<file path="src/rtl/a2d_scan_sched.sv">
`timescale 1ns/1ps
// a2d_scan_sched: round-robin conversion scheduler for the shared A2D interface,
// with a one-deep forced request that jumps the queue and a per-channel result store.
module a2d_scan_sched #(
    parameter int NUM_CHNNL = 7,
    parameter int RES_W     = 12,
    parameter int GAP_CYC   = 16,
    parameter int TIMEOUT   = 1024
) (
    input  logic             clk,
    input  logic             rst,
    input  logic             en,
    input  logic             force_req,
    input  logic [2:0]       force_chnnl,
    output logic             strt_cnv,
    output logic [2:0]       chnnl,
    input  logic             cnv_cmplt,
    input  logic [RES_W-1:0] res,
    input  logic [2:0]       rd_chnnl,
    output logic [RES_W-1:0] rd_data,
    output logic             rd_vld,
    output logic             busy,
    output logic             scan_done,
    output logic             timeout
);
    localparam logic [1:0] IDLE  = 2'd0;
    localparam logic [1:0] START = 2'd1;
    localparam logic [1:0] WAIT  = 2'd2;
    localparam logic [1:0] GAP   = 2'd3;

    localparam int WCNT_W = $clog2(TIMEOUT + 1);
    localparam int GCNT_W = $clog2(GAP_CYC + 1);
    localparam logic [WCNT_W-1:0] WAIT_LAST = WCNT_W'(TIMEOUT - 1);
    localparam logic [GCNT_W-1:0] GAP_LAST  = GCNT_W'(GAP_CYC - 1);
    localparam logic [2:0]        LAST_CH   = 3'(NUM_CHNNL - 1);
    localparam logic [3:0]        NUM_CH4   = 4'(NUM_CHNNL);

    logic [1:0]        state_r;
    logic [1:0]        state_nxt_s;
    logic [WCNT_W-1:0] wait_cnt_r;
    logic [GCNT_W-1:0] gap_cnt_r;
    logic [2:0]        rr_ptr_r;
    logic [2:0]        pend_chnnl_r;
    logic [2:0]        sel_ch_s;
    logic              pend_r;
    logic              cur_force_r;
    logic              force_ok_s;
    logic              go_s;
    logic              wr_s;
    logic              wait_end_s;
    logic              sel_force_s;
    logic              enter_start_s;
    logic [RES_W-1:0]  result_r [NUM_CHNNL];
    logic [NUM_CHNNL-1:0] valid_r;

    // Request qualification; a force arriving on the START-entry edge is taken directly
    always_comb begin
        force_ok_s  = force_req & ({1'b0, force_chnnl} < NUM_CH4);
        go_s        = en | pend_r;
        wr_s        = (state_r == WAIT) & cnv_cmplt;
        wait_end_s  = (state_r == WAIT) & (cnv_cmplt | (wait_cnt_r == WAIT_LAST));
        sel_force_s = pend_r | force_ok_s;
        if (force_ok_s) begin
            sel_ch_s = force_chnnl;
        end else if (pend_r) begin
            sel_ch_s = pend_chnnl_r;
        end else begin
            sel_ch_s = rr_ptr_r;
        end
    end

    // Next-state logic
    always_comb begin
        state_nxt_s = state_r;
        case (state_r)
            IDLE:    state_nxt_s = go_s ? START : IDLE;
            START:   state_nxt_s = WAIT;
            WAIT:    state_nxt_s = wait_end_s ? GAP : WAIT;
            GAP: begin
                if (gap_cnt_r == GAP_LAST) begin
                    state_nxt_s = go_s ? START : IDLE;
                end else begin
                    state_nxt_s = GAP;
                end
            end
            default: state_nxt_s = IDLE;
        endcase
        enter_start_s = (state_nxt_s == START);
    end

    // FSM state, counters, pointer, pending request and registered outputs
    always_ff @(posedge clk) begin
        if (rst) begin
            state_r      <= IDLE;
            wait_cnt_r   <= '0;
            gap_cnt_r    <= '0;
            rr_ptr_r     <= 3'd0;
            pend_r       <= 1'b0;
            pend_chnnl_r <= 3'd0;
            cur_force_r  <= 1'b0;
            strt_cnv     <= 1'b0;
            chnnl        <= 3'd0;
            busy         <= 1'b0;
            scan_done    <= 1'b0;
            timeout      <= 1'b0;
        end else begin
            state_r    <= state_nxt_s;
            wait_cnt_r <= (state_r == WAIT) ? wait_cnt_r + WCNT_W'(1) : '0;
            gap_cnt_r  <= (state_r == GAP) ? gap_cnt_r + GCNT_W'(1) : '0;
            strt_cnv   <= enter_start_s;
            busy       <= (state_nxt_s != IDLE);
            scan_done  <= wait_end_s & ~cur_force_r & (chnnl == LAST_CH);
            timeout    <= (state_r == WAIT) & ~cnv_cmplt & (wait_cnt_r == WAIT_LAST);
            if (enter_start_s) begin
                chnnl       <= sel_ch_s;
                cur_force_r <= sel_force_s;
            end
            // Entering START consumes any pending or coinciding force request
            if (enter_start_s) begin
                pend_r <= 1'b0;
            end else if (force_ok_s) begin
                pend_r       <= 1'b1;
                pend_chnnl_r <= force_chnnl;
            end
            if (wait_end_s && !cur_force_r) begin
                rr_ptr_r <= (rr_ptr_r == LAST_CH) ? 3'd0 : rr_ptr_r + 3'd1;
            end
        end
    end

    // Per-channel result store, written only on a completion seen in WAIT
    always_ff @(posedge clk) begin
        if (rst) begin
            valid_r <= '0;
            for (int i = 0; i < NUM_CHNNL; i++) begin
                result_r[i] <= '0;
            end
        end else begin
            for (int i = 0; i < NUM_CHNNL; i++) begin
                if (wr_s && (chnnl == 3'(i))) begin
                    result_r[i] <= res;
                    valid_r[i]  <= 1'b1;
                end
            end
        end
    end

    // AND-OR read mux; out-of-range addresses select nothing and read as zero
    always_comb begin
        rd_data = '0;
        rd_vld  = 1'b0;
        for (int i = 0; i < NUM_CHNNL; i++) begin
            rd_data = rd_data | ({RES_W{rd_chnnl == 3'(i)}} & result_r[i]);
            rd_vld  = rd_vld | ((rd_chnnl == 3'(i)) & valid_r[i]);
        end
    end

endmodule

</file>
<file path="config.mk">
export PLATFORM = asap7
export DESIGN_NAME = a2d_scan_sched
export DESIGN_NICKNAME = d
export VERILOG_FILES = /design/src/rtl/a2d_scan_sched.sv
export SDC_FILE = /design/constraint.sdc
export NUM_CORES = 1
export LEC_CHECK = 0
export ABC_AREA = 0
export BUFFER_PORTS_ARGS = -buffer_cell BUFx2_ASAP7_75t_R
export CAP_MARGIN = 10
export CORE_ASPECT_RATIO = 1.75
export CORE_MARGIN = 1
export CORE_UTILIZATION = 63
export CORNER = WC
export DETAILED_ROUTE_END_ITERATION = 7
export PLACE_DENSITY = 0.89
export SYNTH_ARGS = -nofsm -noshare
export SYNTH_HDL_FRONTEND = slang
export SYNTH_SLANG_ARGS = --single-unit
</file>
<file path="constraint.sdc">
# times in ps, capacitances in fF
create_clock -name clk -period 946 [get_ports clk]
set_clock_uncertainty 5 [all_clocks]
set_input_delay 141.9 -clock clk [delete_from_list [all_inputs] [get_ports clk]]
set_output_delay 141.9 -clock clk [all_outputs]
set_load 5 [all_outputs]
</file>
==> metrics.md, run 1 <==
| Metric | Value |
|---|---|
| RSZ-0062 raised after global routing | `false` |
| Hold Path Depth | `3` |
| Die area | `between 150 and 200 um2` |
| H-tree depth | `4` |
| Finished Layout Cells | `736` |
| Cts hold-fix bufs | `0` |
| XOR/XNOR share of the synthesized area | `0.005472` |
| Critical path class | `input port to primary output` |
| M2 wire length | `503 um` |
| Maxcap violations | `0` |
| First-pass GRT wire length | `around 2600 um` |
| Simple-Gate Fraction of Synth Area | `0.2043` |
| Final hold violation count | `0` |
| DR iter-0 viols | `200` |
| Synth Flop Type | `DFFHQNx1` |
| CP Depth | `7` |
| Multi-input combinational cell area | `slightly above 40 um2` |
| Reg-to-Reg End | `chnnl[0]` |
| FF-to-FF Start | `wait_cnt_r[1]` |
| Post-synth top cells | `129 x BUFx2, 124 x DFFHQNx1, 111 x NAND2x1, 95 x OA211x2, 28 x INVx1` |
| Yosys warning count | `1` |
| Final Max Tran Viols | `0` |
| 1st-pass router iterations | `6` |
| # IOs | `43` |
| Nets | `between 600 and 700` |
| ANT nets after route | `0` |
| Max stage delay on crit path | `about 110 ps` |
| Most common cell on crit path | `BUFx2` |
| Leakage | `between 1000 and 1500 nW` |
| P per Cell Area | `~3600 nW/um2` |
| FF/Latch Area | `36.16 um2` |
| Final WL | `approximately 1700 um` |
| Final period util | `0.7745` |
| Synth Register Bits | `roughly 120` |
| Sw Share | `0.2204` |
| Yosys cell types | `32` |
| Post-DP Area | `about 85 um2` |
| Post-synth top area cell | `DFFHQNx1` |
| Adder-Cell Fraction of Synth Area | `0` |
| Root buf cell | `BUFx4` |
| Register area share after synthesis | `0.4112` |
| DIE WIDTH | `10.93 um` |
| FILL cells | `roughly 620` |
| Worst slew pin tran | `approximately 230 ps` |
| Worst-Skew Late Latency | `123 ps` |
| Inserted Diodes | `0` |
| Critical Path Start | `rd_chnnl[2]` |
| Critical path launch point type | `input port` |
| Crit path cell chain | `BUFx2, INVx1, OR3x1, OA22x2, OA211x2, OAI21x1, BUFx2` |
| Async S/R FF share, synth | `0` |
| Largest net degree at the start of global routing | `between 50 and 60` |
| Reg2Reg Depth | `5` |
| FMAX | `1.365 GHz` |
| Critical Path End Type | `primary output` |
| Gpl congestion | `around 0.6` |
| Share of layout cells above drive strength 1 | `0.3987` |
| Layout overhead on the synthesized area | `4.294%` |
| Vias in the first global route | `approximately 5.4k` |
| Vias per cell | `7.624` |
| Clk buf depth | `2` |
| Worst Path Arrival | `586 ps` |
| M3 Wirelength | `roughly 960 um` |
| CTS clk-pin slew, worst paths | `around 22 ps` |
| Slew headroom | `0.2850` |
| Dominant cells by area after synthesis | `DFFHQNx1 41%, OA211x2 13%, NAND2x1 11%` |
| Mapped Area | `about 88 um2` |
| Net Switching | `0.00007273 W` |
| Hpwl dp | `around 1100 um` |
| M4 wire len | `~130 um` |
| Combinational family with the most area after synthesis | `compound AO/OA/AOI/OAI gates` |
| Setup-violating endpoint count in the final report | `0` |
| Clock share of power | `0.511` |
| Top cell type's share of synthesized area | `0.4112` |
| DR DRC count | `0` |
| Compound-gate portion of the synthesized area | `0.2499` |
| IO Port Bufs | `42` |
| Die H | `around 18 um` |
| Via count | `5611` |
| CTS Buf Count | `17` |
| P_int | `between 0.0002 and 0.0003 W` |
| Setup Fix Bufs, Post-CTS | `0` |
| Status | `completed` |
| Reg-to-reg slack, setup | `434 ps` |
| Sequential Power Share | `0.401` |
| CTS tree | `built` |
| Comb power frac | `0.087` |
| Most frequent cell after synthesis | `BUFx2` |
| Hold endpoint | `timeout` |
| Core box area | `136.3 um2` |
| Setup ws final | `~210 ps` |
| CP Max Fanout | `16` |
| TNS Setup | `0 ps` |
| Avg Cell Area, Syn | `0.1301 um2` |
| Wire per inst | `2.260 um` |
| Total congestion overflow | `0` |
| Worst min path class | `input port to flip-flop` |
| Slowest cell on crit path | `OR3x1` |
| Worst vdd ir | `1526 uV` |
| Net count after synthesis | `699` |
| Clock Sink Count | `about 120` |
| Post-layout util | `0.6729` |
| Dpl ws | `~220 ps` |
| Initial core utilization | `0.6452` |
| Cell Rows | `57` |
| Post-route cell area | `roughly 92 um2` |
| Family with the most delay on the worst path | `buffers and inverters` |
| Fin crit period | `approximately 730 ps` |
| Placed cell count | `704` |
| Worst Path Required | `between 700 and 800 ps` |
| Critical path buffers and inverters | `3` |
| Gate Count Post-Synth | `676` |
| Post-CTS sizing | `0` |
| GRT Overall Usage | `0.1075` |
| Hold path startpoint | `cnv_cmplt` |
[worst reg2reg max path, stage delays in order, from the launching register on]
cell and delay (ps):
DFFHQNx1 99, OR5x2 101, OR5x2 112, OA21x2 70, AOI21x1 49, AO32x1 52
[cell families (layout without fill, tap and decap cells)]
kind of cell	Yosys count	count (layout)
simple gates	202	202
compound gates	183	183
buf+inv	164	110
flops	124	124
xor+xnor	3	3
[cells in the final DEF, fill, tap and decap left out, types with 2 or more instances in the layout]
cell type  instances
AO21x1            21
OA211x2           95
AOI211x1           3
AOI21x1            8
AO221x1            2
OR4x1              8
INVx5              2
AND3x1            16
NOR2x1             7
XOR2x2             2
OAI22x1           14
BUFx2             49
OA22x2            14
INVx1             27
AND2x2            22
BUFx4f             2
AO32x1             5
OA222x2            3
DFFHQNx1         124
OR2x2             13
OAI21x1            6
BUFx10            19
OA21x2             9
BUFx24             5
OR3x1             20
NAND2x1          111
INVx6              2
OR5x2              2
[routing by layer]
layer / vias up / share of wire / global-route usage
M6: 0 / 0 / 0
M5: 0 / 0.041 / 0.03825
M3: 355 / 0.58 / 0.2589
M4: 66 / 0.079 / 0.03035
M7: - / 0 / 0
M1: 2141 / - / -
M2: 3049 / 0.30 / 0.1885
[layout make-up]
| type | instances | area share |
|---|---|---|
| clock buffers | 27 | 0.06979 |
| clock inverters | 5 | 0.005564 |
| inverters | 28 | 0.01351 |
| multi-input cells | 388 | 0.4407 |
| flip-flops and latches | 124 | 0.3943 |
| well taps | 114 | 0.03625 |
| repair buffers | 50 | 0.03990 |
[how the worst max path moves through the flow]
stage	slack, ps	endpoint
after floorplan	361	rd_data[5]
after global placement	231	rd_data[10]
after detailed placement	223	rd_data[10]
after CTS	222	rd_data[10]
after global routing	205	rd_data[11]
final	213	rd_data[10]
[per-stage QoR]
| step | power [W] | hold slack [ps] |
|---|---|---|
| 6_report | 0.0003299 | 47.55 |
| 5_1_grt | 0.0003356 | 43.95 |
| 4_1_cts | 0.0003296 | 46.50 |
| 3_5_place_dp | 0.0001648 | 74.63 |
| 3_3_place_gp | 0.0001642 | 72.94 |
| 2_1_floorplan | 0.0001619 | 70.29 |
[registers in the layout (all words and copies together), names as in the netlist]
signal and count:
valid_r 7, state_r 2, gap_cnt_r 5, rr_ptr_r 3
scan_done 1, pend_chnnl_r 3, chnnl 3, busy 1
result_r 84, wait_cnt_r 11, cur_force_r 1, timeout 1
strt_cnv 1, pend_r 1
[power by group through the flow]
stage          Combinational (W)  Sequential [W]  Clock, W
2_1_floorplan          0.0000260        0.000136         0
3_3_place_gp           0.0000279        0.000136         0
3_5_place_dp           0.0000284        0.000136         0
4_1_cts                0.0000286        0.000132  0.000169
5_1_grt                0.0000299        0.000133  0.000173
6_report               0.0000288        0.000132  0.000169
Note: power is estimated with default switching activity, not from simulation.
==> run 2, diff against run 1 <==
CORE_UTILIZATION = 55   (was 63)
PLACE_DENSITY = 0.83   (was 0.89)
clock period = 597 ps   (was 946 ps; I/O delays follow)
==> run 2 against run 1 <==
Effect of this change: critical path type unchanged; global-route usage is 1.4 points lower; clock power is 30% higher; combinational power is 61% higher.
==> metrics.md, run 2 (synthesis results as in run 1) <==
| Metric | Value |
|---|---|
| Maxcap violations | `0` |
| Share of layout cells above drive strength 1 | `0.4073` |
| Slowest cell on crit path | `OR3x1` |
| Hold Path Depth | `3` |
| Commonest non-fill, non-tap cell in the layout | `DFFHQNx1` |
| Nets | `around 640` |
| CTS clk-pin slew, worst paths | `around 23 ps` |
| Critical path class | `input port to primary output` |
| CTS Buf Count | `17` |
| Gpl congestion | `~0.57` |
| FMAX | `roughly 1.8 GHz` |
| Setup-violating endpoint count in the final report | `0` |
| Hold Slack | `about 15 ps` |
| Clock Sink Count | `about 120` |
| Crit path cell chain | `BUFx2, INVx1, OR3x1, BUFx2, OA22x2, NAND2x1, AO21x1, BUFx2` |
| Post-CTS sizing | `0` |
| Inserted Diodes | `0` |
| Leakage | `1198 nW` |
| Vias per cell | `7.426` |
| Final Power | `around 0.00048 W` |
| Layout overhead on the synthesized area | `3.897%` |
| Max reg flops | `84` |
| Core box area | `roughly 160 um2` |
| Die H | `18.73 um` |
| Multi-input combinational cell area | `between 40 and 50 um2` |
| M3 Wirelength | `just over 900 um` |
| Clk buf depth | `2` |
| P per Cell Area | `between 5000 and 6000 nW/um2` |
| CP Max Fanout | `18` |
| DR DRC count | `0` |
| Worst slew pin tran | `193.7 ps` |
| Post-DP Area | `85.73 um2` |
| Die area | `216.4 um2` |
| CTS tree | `built` |
| Initial core utilization | `0.5618` |
| Cell Rows | `between 60 and 70` |
| Worst Path Required | `~500 ps` |
| Post-layout util | `0.5836` |
| Reg-to-Reg End | `chnnl[2]` |
| Final period util | `0.9502` |
| Slew headroom | `0.3948` |
| # IOs | `43` |
| IO Port Bufs | `42` |
| Via count | `approximately 5.6k` |
| 1st-pass router iterations | `4` |
| GRT Overall Usage | `0.09364` |
| First-pass GRT wire length | `approximately 2600 um` |
| Commonest cells after routing, fill and taps aside | `124 x DFFHQNx1, 111 x NAND2x1, 95 x OA211x2` |
| RSZ-0062 raised after global routing | `false` |
| Hold endpoint | `pend_r` |
| Critical path launch point type | `input port` |
| ANT nets after route | `0` |
| M4 wire len | `between 100 and 150 um` |
| M2 wire length | `around 530 um` |
| Most common cell on crit path | `BUFx2` |
| Hold path startpoint | `rst` |
| Post-route cell area | `between 90 and 100 um2` |
| Vias in the first global route | `roughly 5.4k` |
| Reg-to-reg slack, setup | `82 ps` |
| Largest Register | `result_r` |
| Worst-Skew Late Latency | `between 100 and 150 ps` |
| Worst Path Arrival | `between 400 and 500 ps` |
| Final Max Tran Viols | `0` |
| Worst min path class | `input port to flip-flop` |
| Worst vdd ir | `between 3000 and 4000 uV` |
| DIE WIDTH | `11.56 um` |
| Root buf cell | `BUFx4` |
| TNS Setup | `0 ps` |
| Fin crit period | `around 570 ps` |
| Total congestion overflow | `0` |
| Critical Path End Type | `primary output` |
| FF-to-FF Start | `wait_cnt_r[0]` |
| Reg2Reg Depth | `5` |
| Largest net degree at the start of global routing | `between 80 and 90` |
| DR iter-0 viols | `about 210` |
| Final hold violation count | `0` |
| FILL cells | `733` |
| H-tree depth | `4` |
| Final WL | `approximately 1600 um` |
| Max stage delay on crit path | `approximately 73 ps` |
| Wire per inst | `~2.2 um` |
| Largest registers | `result_r x84, wait_cnt_r x11, valid_r x7` |
| Hpwl dp | `between 1000 and 1500 um` |
| FF/Latch Area | `between 30 and 40 um2` |
| Status | `completed` |
run 2: layout make-up:
type                            instances  area share
Timing Repair Buffer                   60     0.04852
Inverter                               28     0.01357
Clock inverter                          9    0.009575
Sequential cell                       124      0.3958
Tap cell                              122     0.03894
Multi-Input combinational cell        388      0.4424
Clock buffer                           22     0.05123
run 2: repair_timing:
item                      CTS  global route
setup buffers               0             0
hold endpoints to repair    1             0
hold buffers                1             0
run 2: worst max path at each step:
| stage | startpoint | slack (ps) | to |
|---|---|---|---|
| 2_1_floorplan | wait_cnt_r[0] | 90 | rr_ptr_r[1] |
| 3_3_place_gp | rd_chnnl[0] | 35 | rd_data[2] |
| 3_5_place_dp | rd_chnnl[0] | 33 | rd_data[2] |
| 4_1_cts | rd_chnnl[0] | 29 | rd_data[2] |
| 5_1_grt | rd_chnnl[0] | 11 | rd_data[2] |
| 6_report | rd_chnnl[0] | 30 | rd_data[2] |
run 2: report_power, final:
part           leakage, nW  internal (W)  switching, W
clock network          112      0.000136     0.0000842
logic                  772     0.0000191     0.0000265
registers              314      0.000204    0.00000495
total                 1200      0.000359      0.000116
run 2: per-layer routing:
layer	part of all wire	vias to the layer above	global-route usage
M1	-	2160	-
M2	0.32	3056	0.1772
M3	0.57	319	0.2174
M4	0.069	57	0.02337
M5	0.042	0	0.03369
M6	0	0	0
M7	0	-	0
run 2: per-stage QoR:
stage / instances / setup WS [ps]
2_1_floorplan: 676 / 90.45
3_3_place_gp: 721 / 35.36
3_5_place_dp: 721 / 32.74
4_1_cts: 753 / 28.70
5_1_grt: 753 / 10.91
6_report: 753 / 29.70
run 2: critical path, delay by kind of cell:
family	cells	cell delay, ps
AO/OA/AOI/OAI	2	72
buffers and inverters	4	216
AND/OR/NAND/NOR	2	90
==> run 3, diff against run 2 <==
PLACE_DENSITY = 0.77   (was 0.83)
==> run 3 against run 2 <==
Effect of this change: critical path depth decreased by 1; count of clock-buffer cells in the layout increased by 3; sequential power about the same; cell area rose by 1.1%; critical path type unchanged; critical endpoint is now rd_data[5].
==> metrics.md, run 3 (synthesis results as in run 1) <==
| Metric | Value |
|---|---|
| Share of layout cells above drive strength 1 | `0.4082` |
| Inserted Diodes | `0` |
| CTS clk-pin slew, worst paths | `between 20 and 25 ps` |
| Maxcap violations | `0` |
| Max stage delay on crit path | `roughly 96 ps` |
| Worst-Skew Late Latency | `124 ps` |
| Vias per cell | `~7.5` |
| Core box area | `~160 um2` |
| TNS Setup | `0 ps` |
| RSZ-0062 raised after global routing | `false` |
| Hold Slack | `around 16 ps` |
| Critical Path End Type | `primary output` |
| Status | `completed` |
| Largest registers | `result_r x84, wait_cnt_r x11, valid_r x7` |
| Critical path buffers and inverters | `3` |
| IO Port Bufs | `42` |
| Gpl congestion | `0.5710` |
| Nets | `642` |
| Clk buf depth | `2` |
| Final WL | `~1700 um` |
| Slowest cell on crit path | `OR3x1` |
| 1st-pass router iterations | `4` |
| P per Cell Area | `roughly 5500 nW/um2` |
| Commonest non-fill, non-tap cell in the layout | `DFFHQNx1` |
| Max reg flops | `84` |
| Worst min path class | `input port to flip-flop` |
| CP Max Fanout | `9` |
| Dpl ws | `50.82 ps` |
| Largest Register | `result_r` |
| Via count | `around 5.6k` |
| CTS Buf Count | `17` |
| DIE WIDTH | `between 10 and 15 um` |
| # IOs | `43` |
| Final period util | `0.9168` |
| DR iter-0 viols | `171` |
| H-tree depth | `4` |
| Fin crit period | `roughly 550 ps` |
| FMAX | `roughly 1.8 GHz` |
| Critical path class | `input port to primary output` |
| Leakage | `around 1200 nW` |
| Setup ws final | `approximately 50 ps` |
| Worst vdd ir | `roughly 2200 uV` |
| Most common cell on crit path | `BUFx2` |
| Die area | `~220 um2` |
| Die H | `~19 um` |
| Cell Rows | `61` |
| Critical path launch point type | `input port` |
| Largest net degree at the start of global routing | `85` |
| Final Max Tran Viols | `0` |
| Worst Path Required | `approximately 500 ps` |
| Clock Sink Count | `between 100 and 150` |
| Hpwl dp | `1156 um` |
| DR DRC count | `0` |
| Slew headroom | `0.3935` |
| Vias in the first global route | `approximately 5.4k` |
| Initial core utilization | `0.5618` |
| Final hold violation count | `0` |
| Worst Path Arrival | `453 ps` |
| Root buf cell | `BUFx4` |
| Layout overhead on the synthesized area | `5.074%` |
| Setup Fix Bufs, Post-CTS | `0` |
| Post-CTS sizing | `0` |
| Cts hold-fix bufs | `1` |
| Finished Layout Cells | `754` |
| Reg-to-reg slack, setup | `roughly 85 ps` |
| Family with the most delay on the worst path | `buffers and inverters` |
| GRT Overall Usage | `0.09608` |
| Placed cell count | `between 700 and 800` |
| Setup-violating endpoint count in the final report | `0` |
| First-pass GRT wire length | `~2700 um` |
| Crit path cell chain | `BUFx2, INVx1, OR3x1, OA22x2, OA211x2, OAI21x1, BUFx2` |
| Total congestion overflow | `0` |
| Wire per inst | `roughly 2.2 um` |
| CTS tree | `built` |
| Worst slew pin tran | `just under 200 ps` |
| ANT nets after route | `0` |
| Commonest cells after routing, fill and taps aside | `124 x DFFHQNx1, 111 x NAND2x1, 95 x OA211x2` |
[run 3: cell count changes in the layout (fill, tap and decap cells not counted)]
cell / before / now
BUFx2: 58 / 59
INVx6: 3 / 1
BUFx24: 2 / 5
BUFx4f: 2 / 1
[run 3: worst register-to-register path, stage delays in order (launching register included)]
cell and delay (ps):
DFFHQNx1 103, OR5x2 98, OR5x2 110, OA21x2 69
AOI21x1 49, AO32x1 52
[run 3: through the flow]
step	area (um2)	power (W)	utilization
6_report	92.39	0.0005122	0.5903
5_1_grt	92.39	0.0005217	0.5903
4_1_cts	92.39	0.0005133	0.5903
3_5_place_dp	85.73	0.0002617	0.5477
3_3_place_gp	85.73	0.0002610	0.5477
2_1_floorplan	87.93	0.0002558	-
[run 3: area by class of cell]
class                   instances  area [um2]
clock inverters                 7      0.6415
fillers                       775       64.14
flip-flops and latches        124       36.16
repair buffers                 60       4.432
clock buffers                  25       5.949
multi-input cells             388       40.42
inverters                      28       1.239
well taps                     122       3.558
[run 3: final timing paths]
kind	start	to	depth (start not counted)
min	cnv_cmplt	timeout	4
min reg2reg	valid_r[5]	valid_r[5]	1
max	rd_chnnl[2]	rd_data[5]	7
max reg2reg	wait_cnt_r[0]	cur_force_r	5
[run 3: routing by layer]
layer | wire [um] | track usage | vias to the layer above | share of wire
M7 | 0 | 0 | - | 0
M3 | 954 | 0.2314 | 294 | 0.57
M2 | 545 | 0.1776 | 3135 | 0.33
M1 | - | - | 2161 | -
M4 | 123 | 0.02705 | 50 | 0.074
M5 | 40 | 0.02498 | 0 | 0.024
M6 | 0 | 0 | 0 | 0
[run 3: report_power, final]
part | internal (W) | switching [W] | total, W | leakage (nW)
Clock | 0.000172 | 0.0000845 | 0.000257 | 137
Sequential | 0.000204 | 0.00000500 | 0.000209 | 314
Combinational | 0.0000191 | 0.0000264 | 0.0000463 | 772
